<file path="src/rtl/wb_arbiter.sv">
// wb_arbiter: write-back arbiter for the single register-file write port.
// ALU and load results enter private FIFOs over valid/ready channels; one
// FIFO head per cycle is drained (round-robin when both have data) into
// registered RegWrite/rd/wdata outputs.
// Optional macro WB_SCOREBOARD_EN builds per-register in-flight counters that
// drive `pending`; with the macro undefined `pending` is all zeros.

// Small synchronous FIFO holding {rd, data} pairs for one producer.
module wb_arbiter_fifo #(
    parameter int DW    = 32,
    parameter int AW    = 5,
    parameter int DEPTH = 2
) (
    input  logic          clk,
    input  logic          rst,
    input  logic          push_i,
    input  logic          pop_i,
    input  logic [AW-1:0] rd_i,
    input  logic [DW-1:0] data_i,
    output logic [AW-1:0] rd_o,
    output logic [DW-1:0] data_o,
    output logic          empty_o,
    output logic          full_o
);
    localparam int PW = $clog2(DEPTH);
    localparam int CW = PW + 1;

    logic [PW-1:0] wptr_q, rptr_q;
    logic [CW-1:0] cnt_q;
    logic [AW-1:0] rd_mem_q   [DEPTH];
    logic [DW-1:0] data_mem_q [DEPTH];

    // Pointers and occupancy; DEPTH is a power of two so pointers wrap freely.
    always_ff @(posedge clk or posedge rst) begin
        if (rst) begin
            wptr_q <= '0;
            rptr_q <= '0;
            cnt_q  <= '0;
        end else begin
            if (push_i) wptr_q <= wptr_q + PW'(1);
            if (pop_i)  rptr_q <= rptr_q + PW'(1);
            case ({push_i, pop_i})
                2'b10:   cnt_q <= cnt_q + CW'(1);
                2'b01:   cnt_q <= cnt_q - CW'(1);
                default: cnt_q <= cnt_q;
            endcase
        end
    end

    // Entry storage; contents are don't-care while the slot is empty.
    always_ff @(posedge clk) begin
        if (push_i) begin
            rd_mem_q[wptr_q]   <= rd_i;
            data_mem_q[wptr_q] <= data_i;
        end
    end

    assign rd_o    = rd_mem_q[rptr_q];
    assign data_o  = data_mem_q[rptr_q];
    assign empty_o = (cnt_q == '0);
    assign full_o  = (cnt_q == CW'(DEPTH));
endmodule

module wb_arbiter #(
    parameter int DATA_WIDTH     = 32,
    parameter int REG_DATA_WIDTH = 5,
    parameter int FIFO_DEPTH     = 2
) (
    input  logic                         clk,
    input  logic                         rst,
    input  logic                         alu_valid,
    output logic                         alu_ready,
    input  logic [REG_DATA_WIDTH-1:0]    alu_rd,
    input  logic [DATA_WIDTH-1:0]        alu_data,
    input  logic                         mem_valid,
    output logic                         mem_ready,
    input  logic [REG_DATA_WIDTH-1:0]    mem_rd,
    input  logic [DATA_WIDTH-1:0]        mem_data,
    output logic                         RegWrite,
    output logic [REG_DATA_WIDTH-1:0]    rd,
    output logic [DATA_WIDTH-1:0]        wdata,
    output logic [2**REG_DATA_WIDTH-1:0] pending,
    output logic                         idle
);
    localparam int RW   = REG_DATA_WIDTH;
    localparam int NREG = 2**REG_DATA_WIDTH;

    typedef enum logic {SRC_ALU = 1'b0, SRC_MEM = 1'b1} src_e;

    logic          alu_push, mem_push, gnt_alu, gnt_mem;
    logic          alu_empty, alu_full, mem_empty, mem_full;
    logic [RW-1:0] alu_head_rd, mem_head_rd;
    logic [DATA_WIDTH-1:0] alu_head_data, mem_head_data;

    src_e                  last_q, last_d;
    logic                  regwrite_q, regwrite_d;
    logic [RW-1:0]         rd_q, rd_d;
    logic [DATA_WIDTH-1:0] wdata_q, wdata_d;

    // Ready is held low during reset; no pass-through on a full FIFO.
    assign alu_ready = !alu_full && !rst;
    assign mem_ready = !mem_full && !rst;
    assign alu_push  = alu_valid && alu_ready;
    assign mem_push  = mem_valid && mem_ready;

    wb_arbiter_fifo #(.DW(DATA_WIDTH), .AW(RW), .DEPTH(FIFO_DEPTH)) u_alu_fifo (
        .clk(clk), .rst(rst), .push_i(alu_push), .pop_i(gnt_alu),
        .rd_i(alu_rd), .data_i(alu_data), .rd_o(alu_head_rd), .data_o(alu_head_data),
        .empty_o(alu_empty), .full_o(alu_full)
    );

    wb_arbiter_fifo #(.DW(DATA_WIDTH), .AW(RW), .DEPTH(FIFO_DEPTH)) u_mem_fifo (
        .clk(clk), .rst(rst), .push_i(mem_push), .pop_i(gnt_mem),
        .rd_i(mem_rd), .data_i(mem_data), .rd_o(mem_head_rd), .data_o(mem_head_data),
        .empty_o(mem_empty), .full_o(mem_full)
    );

    // Round-robin: on contest the producer not granted last time wins.
    assign gnt_alu = !alu_empty && (mem_empty || last_q == SRC_MEM);
    assign gnt_mem = !mem_empty && (alu_empty || last_q == SRC_ALU);

    // Next write-port state: x0 writes update rd/wdata but never raise RegWrite.
    always_comb begin
        last_d     = last_q;
        regwrite_d = 1'b0;
        rd_d       = rd_q;
        wdata_d    = wdata_q;
        if (gnt_alu) begin
            last_d     = SRC_ALU;
            regwrite_d = (alu_head_rd != '0);
            rd_d       = alu_head_rd;
            wdata_d    = alu_head_data;
        end else if (gnt_mem) begin
            last_d     = SRC_MEM;
            regwrite_d = (mem_head_rd != '0);
            rd_d       = mem_head_rd;
            wdata_d    = mem_head_data;
        end
    end

    // Registered write port and grant history; reset makes MEM win first contest.
    always_ff @(posedge clk or posedge rst) begin
        if (rst) begin
            last_q     <= SRC_ALU;
            regwrite_q <= 1'b0;
            rd_q       <= '0;
            wdata_q    <= '0;
        end else begin
            last_q     <= last_d;
            regwrite_q <= regwrite_d;
            rd_q       <= rd_d;
            wdata_q    <= wdata_d;
        end
    end

    assign RegWrite = regwrite_q;
    assign rd       = rd_q;
    assign wdata    = wdata_q;
    assign idle     = alu_empty && mem_empty && !regwrite_q;

`ifdef WB_SCOREBOARD_EN
    // Worst case per register: both FIFOs full plus the write on the port.
    localparam int CNTW = $clog2(2*FIFO_DEPTH + 2);

    logic [CNTW-1:0] cnt_q [NREG];
    logic [CNTW-1:0] cnt_d [NREG];

    // Net count change: accepts add, the register-file write edge subtracts.
    always_comb begin
        for (int r = 0; r < NREG; r++) begin
            cnt_d[r] = cnt_q[r]
                     + CNTW'(alu_push && alu_rd == RW'(r))
                     + CNTW'(mem_push && mem_rd == RW'(r))
                     - CNTW'(regwrite_q && rd_q == RW'(r));
        end
        cnt_d[0] = '0;
    end

    // In-flight counters; reset discards everything at once.
    always_ff @(posedge clk or posedge rst) begin
        if (rst) begin
            for (int r = 0; r < NREG; r++) cnt_q[r] <= '0;
        end else begin
            for (int r = 0; r < NREG; r++) cnt_q[r] <= cnt_d[r];
        end
    end

    // A register is pending while any write to it is queued or on the port.
    always_comb begin
        pending = '0;
        for (int r = 1; r < NREG; r++) pending[r] = (cnt_q[r] != '0);
    end
`else
    assign pending = '0;
`endif
endmodule

</file>
<file path="config.mk">
export PLATFORM = ihp-sg13g2
export DESIGN_NAME = wb_arbiter
export DESIGN_NICKNAME = d
export VERILOG_FILES = /design/src/rtl/wb_arbiter.sv
export SDC_FILE = /design/constraint.sdc
export NUM_CORES = 1
export LEC_CHECK = 0
export ABC_CLOCK_PERIOD_IN_PS = 2400
export BUFFER_PORTS_ARGS = -buffer_cell sg13g2_buf_2
export CORE_UTILIZATION = 40
export DETAILED_ROUTE_END_ITERATION = 10
export PLACE_DENSITY = 0.58
export SLEW_MARGIN = 20
export SYNTH_ARGS = -nofsm -noshare
export SYNTH_HDL_FRONTEND = slang
export SYNTH_SLANG_ARGS = --single-unit
</file>
<file path="constraint.sdc">
create_clock -name clk -period 2.4 [get_ports clk]
set_clock_uncertainty 0.2 [all_clocks]
set_input_delay 0.36 -clock clk [delete_from_list [all_inputs] [get_ports clk]]
set_output_delay 0.36 -clock clk [all_outputs]
set_load 0.005 [all_outputs]
</file>
Word-level counts from Yosys, hierarchy flattened --
Memories as Yosys holds them, arrays and structs flattened. Index checks and enable logic that the tools add are counted.
Word-level totals: input port bits 78, logic and storage cells 66, memories kept 4, bits in registers 47, bits in writable memories 148
Memory list:
- u_alu_fifo.data_mem_q | words 2, bits a word 32, rd ports 1, clocked after memory_dff 0, wr ports 1, RTL line 31 | logic [DW-1:0] data_mem_q [DEPTH];
- u_mem_fifo.data_mem_q | words 2, bits a word 32, rd ports 1, clocked after memory_dff 0, wr ports 1, RTL line 31
- u_alu_fifo.rd_mem_q | words 2, bits a word 5, rd ports 1, clocked after memory_dff 0, wr ports 1, RTL line 30 | logic [AW-1:0] rd_mem_q [DEPTH];
- u_mem_fifo.rd_mem_q | words 2, bits a word 5, rd ports 1, clocked after memory_dff 0, wr ports 1, RTL line 30
Cells by class: reduce and logical (&&, ||, !) cells 23, bitwise logic cells 1, muxes and demuxes 14, add/subtract/negate cells 8, equality and inequality tests 6
Operators with widths (count):
- two-way mux 32 bit | 2
- two-way mux 5 bit | 2
- nonzero test 5 bit | 2
- equality test 2 bit, second input constant | 4
- logical AND 1 bit | 8
- two-way mux 1 bit | 8
- case mux 2 bit (2 select lines) | 2
- zero test 1 bit | 6
- nonzero test 2 bit | 3
- adder 1 bit, second input constant | 4
- adder 2 x 1 -> 2 bit, second input constant | 2
- equality test 2 x 1 -> 1 bit, second input constant | 2
- zero test 2 bit | 2
- subtractor 2 x 1 -> 2 bit, second input constant | 2
- logical OR 1 bit | 2
- inverter 1 bit | 1

Longest topological paths before layout --
Gate-level depths: netlist (run 1).
depth in word-level cells 6, gate-level depth with buffers 7

Hierarchy --
A second synthesis (run 1) with hierarchy kept.
Second synthesis, totals: cells, all modules 727, area total of the unflattened synthesis 16875.7 um2
By module, submodules not included:
- wb_arbiter_fifo | cells an instance 215, instances 2, area an instance 6328.6 um2
- wb_arbiter | cells an instance 297, instances 1, area an instance 4218.5 um2

Worst setup path before layout (run 1) --
OpenSTA, ideal clock, no wires.
path kind in2reg, start in rst, end mem u_alu_fifo.rd_mem_q[0][4], buffers on the path 2, cell stages on the path 6, library setup time 122 ps, data required time 2078 ps, data arrival time 1109 ps, path slack 970 ps, cell sequence inv_8 -> nand3_1 -> nor2_2 -> buf_8 -> buf_16 -> mux2_1
On the way: word-level cells in the longest chain between the ends 5
Ends and longest elaborated chain:
- start, declared | RTL line 70 | input logic rst,
- zero test 1 bit (no source line)
- logical AND 1 bit | RTL line 101 | assign alu_ready = !alu_full && !rst;
- logical AND 1 bit | RTL line 103 | assign alu_push = alu_valid && alu_ready;
- two-way mux 1 bit | RTL line 52 | if (push_i) begin
- two-way mux 1 bit (implied by the code) | RTL line 53 | rd_mem_q[wptr_q] <= rd_i;
- end, declared | RTL line 30
Every way passes these cells.

Worst setup path in the final report (run 1) --
start reg u_mem_fifo.cnt_q[0], end mem u_mem_fifo.data_mem_q[0][27]
On the way: word-level cells in the longest chain between the ends 6
Ends and longest elaborated chain:
- start, declared | RTL line 29 | logic [CW-1:0] cnt_q;
- start signal, assigned | RTL line 43 | 2'b10: cnt_q <= cnt_q + CW'(1);
- start signal, assigned | RTL line 44 | 2'b01: cnt_q <= cnt_q - CW'(1);
- start signal, assigned | RTL line 45 | default: cnt_q <= cnt_q;
- equality test 2 bit | RTL line 61 | assign full_o = (cnt_q == CW'(DEPTH));
- zero test 1 bit | RTL line 102 | assign mem_ready = !mem_full && !rst;
- logical AND 1 bit | RTL line 102
- logical AND 1 bit | RTL line 104 | assign mem_push = mem_valid && mem_ready;
- two-way mux 1 bit | RTL line 52
- two-way mux 1 bit (implied by the code) | RTL line 54 | data_mem_q[wptr_q] <= data_i;
- end, declared | RTL line 31
Every way passes these cells.

==> results of run 1 <==
worst max-delay path, cell delays in order (launching register included):
cell             delay, ns
sg13g2_dfrbpq_1       0.25
sg13g2_nand2b_1       0.12
sg13g2_nand3_1        0.17
sg13g2_nor2_2         0.35
sg13g2_buf_4          0.24
sg13g2_buf_4          0.14
sg13g2_mux2_1         0.16
metal layers:
layer | vias to the layer above | global-route usage [%] | share of wire, %
Metal1 | 3271 | - | -
Metal2 | 2487 | 16.2 | 51
Metal3 | 27 | 12.3 | 48
Metal4 | 0 | 0 | 0.77
Metal5 | - | 0 | 0
cell usage in the layout, fill, tap and decap left out, types with 3 or more instances in the layout:
| cell | n |
|---|---|
| sg13g2_inv_1 | 6 |
| sg13g2_nor2_1 | 6 |
| sg13g2_mux2_1 | 179 |
| sg13g2_dfrbpq_1 | 195 |
| sg13g2_buf_16 | 16 |
| sg13g2_a22oi_1 | 14 |
| sg13g2_nand2_1 | 27 |
| sg13g2_dlygate4sd3_1 | 74 |
| sg13g2_buf_1 | 57 |
| sg13g2_and2_1 | 4 |
| sg13g2_nor2b_1 | 60 |
| sg13g2_tielo | 32 |
| sg13g2_nand2b_1 | 3 |
| sg13g2_a21oi_1 | 62 |
| sg13g2_mux2_2 | 7 |
| sg13g2_xnor2_1 | 7 |
| sg13g2_buf_8 | 33 |
| sg13g2_nand3_1 | 3 |
| sg13g2_buf_2 | 132 |
| sg13g2_o21ai_1 | 45 |
| sg13g2_tiehi | 148 |
| sg13g2_nor2_2 | 3 |
| sg13g2_nor3_1 | 5 |
| sg13g2_buf_4 | 3 |
what timing repair did:
item,4_1_cts,5_1_grt
endpoints found under the hold margin,147,0
hold buffers,74,0
setup buffers,0,0
gates resized for setup,0,0
per-stage QoR:
stage,hold WS [ns],std cells
after floorplan,0.0699,892
after global placement,0.0723,1005
after detailed placement,0.0775,1005
after CTS,0.0243,1131
after global routing,0.0327,1131
final,0.0515,1131
registers in the layout (all words and copies together), names as in the netlist:
register / count
RegWrite: 1
last_q: 1
rd: 5
u_alu_fifo.cnt_q: 2
u_alu_fifo.data_mem_q: 64
u_alu_fifo.rd_mem_q: 10
u_alu_fifo.rptr_q: 1
u_alu_fifo.wptr_q: 1
u_mem_fifo.cnt_q: 2
u_mem_fifo.data_mem_q: 64
u_mem_fifo.rd_mem_q: 10
u_mem_fifo.rptr_q: 1
u_mem_fifo.wptr_q: 1
wdata: 32
layout make-up:
class | instances | area (um2) | area share, %
clock buffer | 49 | 1500 | 7.18
clock inverter | 3 | 16.3 | 0.0779
inverter | 4 | 34.5 | 0.165
multi-input combinational | 434 | 5680 | 27.1
sequential | 195 | 9550 | 45.6
tie | 180 | 1310 | 6.23
timing repair buffer | 266 | 2860 | 13.7
worst max-delay path by stage:
stage               slack [ns]                      endpoint  depth (start not counted)           startpoint
floorplan                 0.97     u_alu_fifo.rd_mem_q[0][4]                          6                  rst
global placement          0.49   u_alu_fifo.data_mem_q[1][9]                          7                  rst
detailed placement        0.48  u_alu_fifo.data_mem_q[1][17]                          7                  rst
CTS                       0.64                     wdata[10]                          5  u_mem_fifo.cnt_q[0]
global route              0.52  u_mem_fifo.data_mem_q[0][26]                          6  u_mem_fifo.cnt_q[0]
finish                    0.66  u_mem_fifo.data_mem_q[0][27]                          6  u_mem_fifo.cnt_q[0]
power by group through the flow:
stage | Sequential, mW | Clock (mW) | Combinational [mW]
after CTS | 7.34 | 3.02 | 3.72
after global placement | 7.36 | 0 | 3.60
final | 7.30 | 2.96 | 3.65
after floorplan | 7.12 | 0 | 2.95
after global routing | 7.46 | 3.15 | 4.08
after detailed placement | 7.37 | 0 | 3.64
kinds of logic (layout without fill, tap and decap cells):
| logic type | Yosys count | count (layout) |
|---|---|---|
| AO/OA/AOI/OAI | 121 | 121 |
| XOR/XNOR | 8 | 8 |
| buffers and inverters | 83 | 322 |
| flip-flops | 195 | 195 |
| multiplexers | 186 | 186 |
| other | 2 | 180 |
| AND/OR/NAND/NOR | 119 | 119 |
==> results.cfg, run 1 <==
[status]
run_status = finished, violations left
violated_checks = max-fanout violations

[cells_and_area]
finish.instance_area_mm2 = 0.0210
fillers = 2224
syn_to_final_growth_pct = 28.5
layout.core_utilization_pct = 51.9
antenna-diode-count = 0
numnets_final = 1208
drive_gt1_share_pct = 17.6

[synthesis]
postSynthCellCount = 714
synth_top_cell_by_area = sg13g2_dfrbpq_1
synth-simple-area-share_pct = 6.43
synth_comb_area_leader = multiplexers
synth_cell_types = 33
synth_warnings = 1
ys_ff_latch = 195
post_synth_xor_area_fraction_pct = 0.712
yosys-mux-area-fraction_pct = 20.8
synth_compound_gate_area_share_pct = 6.89
avg_cell_area_syn_um2 = 22.8
yosysSeqAreaShare_pct = 58.6
post-synth-top-count-cell = sg13g2_dfrbpq_1
synth_top_area_share_pct = 58.6
synthTopCellsByArea = sg13g2_dfrbpq_1 (59%), sg13g2_mux2_1 (20%), sg13g2_a21oi_1 (3.5%), sg13g2_nor2b_1 (3.3%), sg13g2_o21ai_1 (2.5%)
synth_top_flop_cell = sg13g2_dfrbpq_1
synth.cells.most_frequent = sg13g2_dfrbpq_1 (195), sg13g2_mux2_1 (179), sg13g2_a21oi_1 (62)
mappedNetlistArea_mm2 = 0.0163

[global_routing]
grt_max_degree = 17
globalRouteTotalUtil_pct = 7.04
grt_first_pass_wirelength_mm = 45.1
grt_antenna_before_repair = 0
grt_overflow = 0
grt_pass1_vias = 6600

[power_and_ir_drop]
power_leakage_nw = 1370
totalPowerFinal_mw = 13.9
clock_power_share_pct = 21.3
power.ir.vdd_worst_v = 0.0119
pwr_density_cell_mw_per_mm2 = 664
power.share.combinational_pct = 26.2
share_seq_of_total_power_pct = 52.5
switching_share_pct = 22.3
int_pwr_mw = 10.8
switchingPower_mw = 3.11

[timing]
achievable-frequency_ghz = 0.574
worst_relative_slew_slack_pct = 79.4
min_setup_slack_post_route_ns = 0.658
report.final.slew_viol_count = 0
timing_worst_slew_pin_value_ns = 0.517
fanout_violations = 1
fin_setup_tns_ns = 0
layout_worst_path_cycle_share_pct = 72.6
finalHoldViolations = 0
final_setup_violating_endpoints = 0
rsz_0062_raised_after_global_routing = false
layout_min_cycle_time_ns = 1.74

[clocking]
path_clk_slew_ns = 0.03
number_of_cts_inserted_buffers = 49
clkSinkCount = 195
clockRootBuffer = sg13g2_buf_8
ctsLongestPathBuffers = 3
worstSkewPairLatency_ns = 0.37
h_tree_level_count = 5
tritoncts = built

[die]
initial_core_util_pct = 40.4
die_area_mm2 = 0.0561
placementRows = 53
ios = 151
design.core.area_mm2 = 0.0404
n_tap_cell = 0
fp.dieH_um = 237
chipWidth_um = 237

[critical_path]
worst-r2r-cell-count = 6
nature_of_the_critical_path_startpoint = register
critPathKind = reg -> reg
end_kind = register
timing.rr.end = u_mem_fifo.data_mem_q[0][27]
crit-reg2reg-launch = u_mem_fifo.cnt_q[0]
crit_required_ns = 2.45
critPathMaxFanout = 8
worstPathArrival_ns = 1.79
timing.reg2reg.setup_slack_ns = 0.66

[hold_path]
min_from = mem_valid
hold_path_depth = 3
timing.hold.worst.class = in -> reg
holdPathEnd = u_mem_fifo.wptr_q

[placement]
gp_congestion = 0.489
dp_hpwl_mm = 22.5
placement.cell_area_mm2 = 0.0182
place_ws_ns = 0.479
buffer_ports.inserted = 118

[drt]
firstDrtPassIters = 4
route.layer.metal2.wl_mm = 15.2
detailed_route_wl_mm = 29.5
ant_nets = 0
metal3_wirelength_mm = 14.1
dr.first_iter.drc_count = 215
drt-vias-per-instance = 5.11
metal4RoutedLength_um = 227
detailed_route_wire_length_per_cell_um = 26.0
detailroute.via_count = 5785
post-route-drc-count = 0

[flow_run]
maxCapViolations = 0
Power figures use the tool's default switching activity.
==> inputs of run 2 (changes only) <==
--- a/config.mk
+++ b/config.mk
@@ -5,11 +5,11 @@
 export SDC_FILE = /design/constraint.sdc
 export NUM_CORES = 1
 export LEC_CHECK = 0
-export ABC_CLOCK_PERIOD_IN_PS = 2400
+export ABC_CLOCK_PERIOD_IN_PS = 1540
 export BUFFER_PORTS_ARGS = -buffer_cell sg13g2_buf_2
 export CORE_UTILIZATION = 40
 export DETAILED_ROUTE_END_ITERATION = 10
-export PLACE_DENSITY = 0.58
+export PLACE_DENSITY = 0.6
 export SLEW_MARGIN = 20
 export SYNTH_ARGS = -nofsm -noshare
 export SYNTH_HDL_FRONTEND = slang
==> constraint.sdc (replaced) <==
create_clock -name clk -period 1.54 [get_ports clk]
set_clock_uncertainty 0.2 [all_clocks]
set_input_delay 0.231 -clock clk [delete_from_list [all_inputs] [get_ports clk]]
set_output_delay 0.231 -clock clk [all_outputs]
set_load 0.005 [all_outputs]
==> run 2 against run 1 <==
  * The run still ends with max-fanout violations unresolved
  * Setup slack lost 0.57 ns
  * Critical path depth grew 3
  * Clock power grew 55%
  * Sequential share of layout area shrank 0.53 points
  * Critical endpoint is now u_alu_fifo.data_mem_q[0][23]
==> results.cfg, run 2 (synthesized netlist as in run 1, its figures left out) <==
[cells_and_area]
drive_gt1_share_pct = 19.2
post_layout_cell_count = 1141
antenna-diode-count = 0
finish.instance_area_mm2 = 0.0212
numnets_final = 1218
final_common_cell = sg13g2_dfrbpq_1
layout.core_utilization_pct = 52.5
syn_to_final_growth_pct = 30.0
fillers = 2173
final_cell_mix = sg13g2_dfrbpq_1 (195), sg13g2_mux2_1 (179), sg13g2_tiehi (148)

[die]
design.core.area_mm2 = 0.0404
initial_core_util_pct = 40.4
fp.dieH_um = 237
chipWidth_um = 237
n_tap_cell = 0
die_area_mm2 = 0.0561
placementRows = 53
ios = 151

[critical_path]
worstPathCellList = dlygate4sd3_1 > buf_2 > inv_8 > buf_1 > nand3_1 > nor2_2 > buf_2 > buf_4 > mux2_1
critPathKind = in -> reg
worstPathBufferInverterCount = 6
nature_of_the_critical_path_startpoint = input pin
end_kind = register
worstPathArrival_ns = 1.51
timing.critical_path.slowest_cell_delay_ns = 0.36
crit_required_ns = 1.59
crit_slowest_cell = sg13g2_dlygate4sd3_1
critPathMaxFanout = 8
critPathMostFrequentCell = sg13g2_buf_2
cpLargestDelayFamily = buffers and inverters

[clocking]
h_tree_level_count = 5
tritoncts = built
setup_buffers_after_cts = 0
clkSinkCount = 195
path_clk_slew_ns = 0.03
worstSkewPairLatency_ns = 0.37
clockRootBuffer = sg13g2_buf_8
ctsLongestPathBuffers = 3
number_of_cts_inserted_buffers = 49

[drt]
dr.first_iter.drc_count = 180
post-route-drc-count = 0
detailed_route_wire_length_per_cell_um = 25.3
drt-vias-per-instance = 5.00
detailroute.via_count = 5708
detailed_route_wl_mm = 28.8
ant_nets = 0
firstDrtPassIters = 4

[timing]
finalHoldViolations = 0
min_setup_slack_post_route_ns = 0.0831
layout_min_cycle_time_ns = 1.46
timing_worst_slew_pin_value_ns = 0.246
final_setup_violating_endpoints = 0
rsz_0062_raised_after_global_routing = false
fin_setup_tns_ns = 0
achievable-frequency_ghz = 0.686
holdWs_ns = 0.0836
layout_worst_path_cycle_share_pct = 94.6
worst_relative_slew_slack_pct = 90.2
fanout_violations = 1
report.final.slew_viol_count = 0

[global_routing]
grt_first_pass_wirelength_mm = 43.7
grt_max_degree = 17
grt_overflow = 0
grt_pass1_vias = 6433
grt_antenna_before_repair = 0
globalRouteTotalUtil_pct = 6.81

[power_and_ir_drop]
totalPowerFinal_mw = 21.8
power_leakage_nw = 1360
pwr_density_cell_mw_per_mm2 = 1030
power.ir.vdd_worst_v = 0.0118

[placement]
placement.cell_area_mm2 = 0.0184
gp_congestion = 0.497
dp_hpwl_mm = 22.3
numPlacedInstances = 1012
buffer_ports.inserted = 118
place_ws_ns = 0.0718

[status]
violated_checks = max-fanout violations
run_status = finished, violations left

[hold_path]
timing.hold.worst.class = reg -> reg

[flow_run]
maxCapViolations = 0
[run 2: cell types whose count changed in the layout (fill, tap and decap cells not counted)]
cell	before	now
sg13g2_buf_8	33	39
sg13g2_nor3_1	5	4
sg13g2_dlygate4sd3_1	74	77
sg13g2_nor3_2	0	1
sg13g2_buf_1	57	45
sg13g2_buf_2	132	142
sg13g2_buf_4	3	6
[run 2: worst paths after layout]
path	from	to	slack, ns	cells past startpoint
hold / removal	wdata[28]	wdata[28]	0.08	2
hold reg to reg	wdata[28]	wdata[28]	0.08	2
min in group asynchronous	rst	u_mem_fifo.cnt_q[0]	0.28	3
setup reg to reg	u_mem_fifo.cnt_q[0]	wdata[26]	0.12	6
setup / recovery	rst	u_alu_fifo.data_mem_q[0][23]	0.08	9
max in group asynchronous	rst	wdata[15]	0.13	6
[run 2: what timing repair did]
item / 4_1_cts / 5_1_grt
endpoints found under the hold margin: 158 / 0
setup endpoints to repair: 0 / 1
hold buffers: 77 / 0
gates resized for setup: 0 / 1
[run 2: per-layer routing]
metal	track usage [%]	vias to the layer above	wire, um
Metal1	-	3282	-
Metal2	16.3	2398	15500
Metal3	11.4	26	13200
Metal4	0	2	104
Metal5	0	-	12
[run 2: tightest hold or removal path: cells and delay by family, from the launching register on]
family             cells  cell delay (ns)
AOI/OAI and AO/OA      1             0.04
and+or+nand+nor        1             0.04
DFF                    1             0.18
[run 2: power by group]
part / switching, mW / internal, mW
clock: 1.51 / 3.09
combinational: 2.37 / 3.47
sequential: 0.932 / 10.5
total: 4.82 / 17.0
[run 2: area by class of cell]
class	count	area, um2	area share, %
Multi-Input combinational cell	434	5680	26.8
Inverter	4	34.5	0.163
Tie cell	180	1310	6.16
Clock buffer	49	1500	7.10
Timing Repair Buffer	276	3100	14.6
Clock inverter	3	16.3	0.0770
Sequential cell	195	9550	45.1
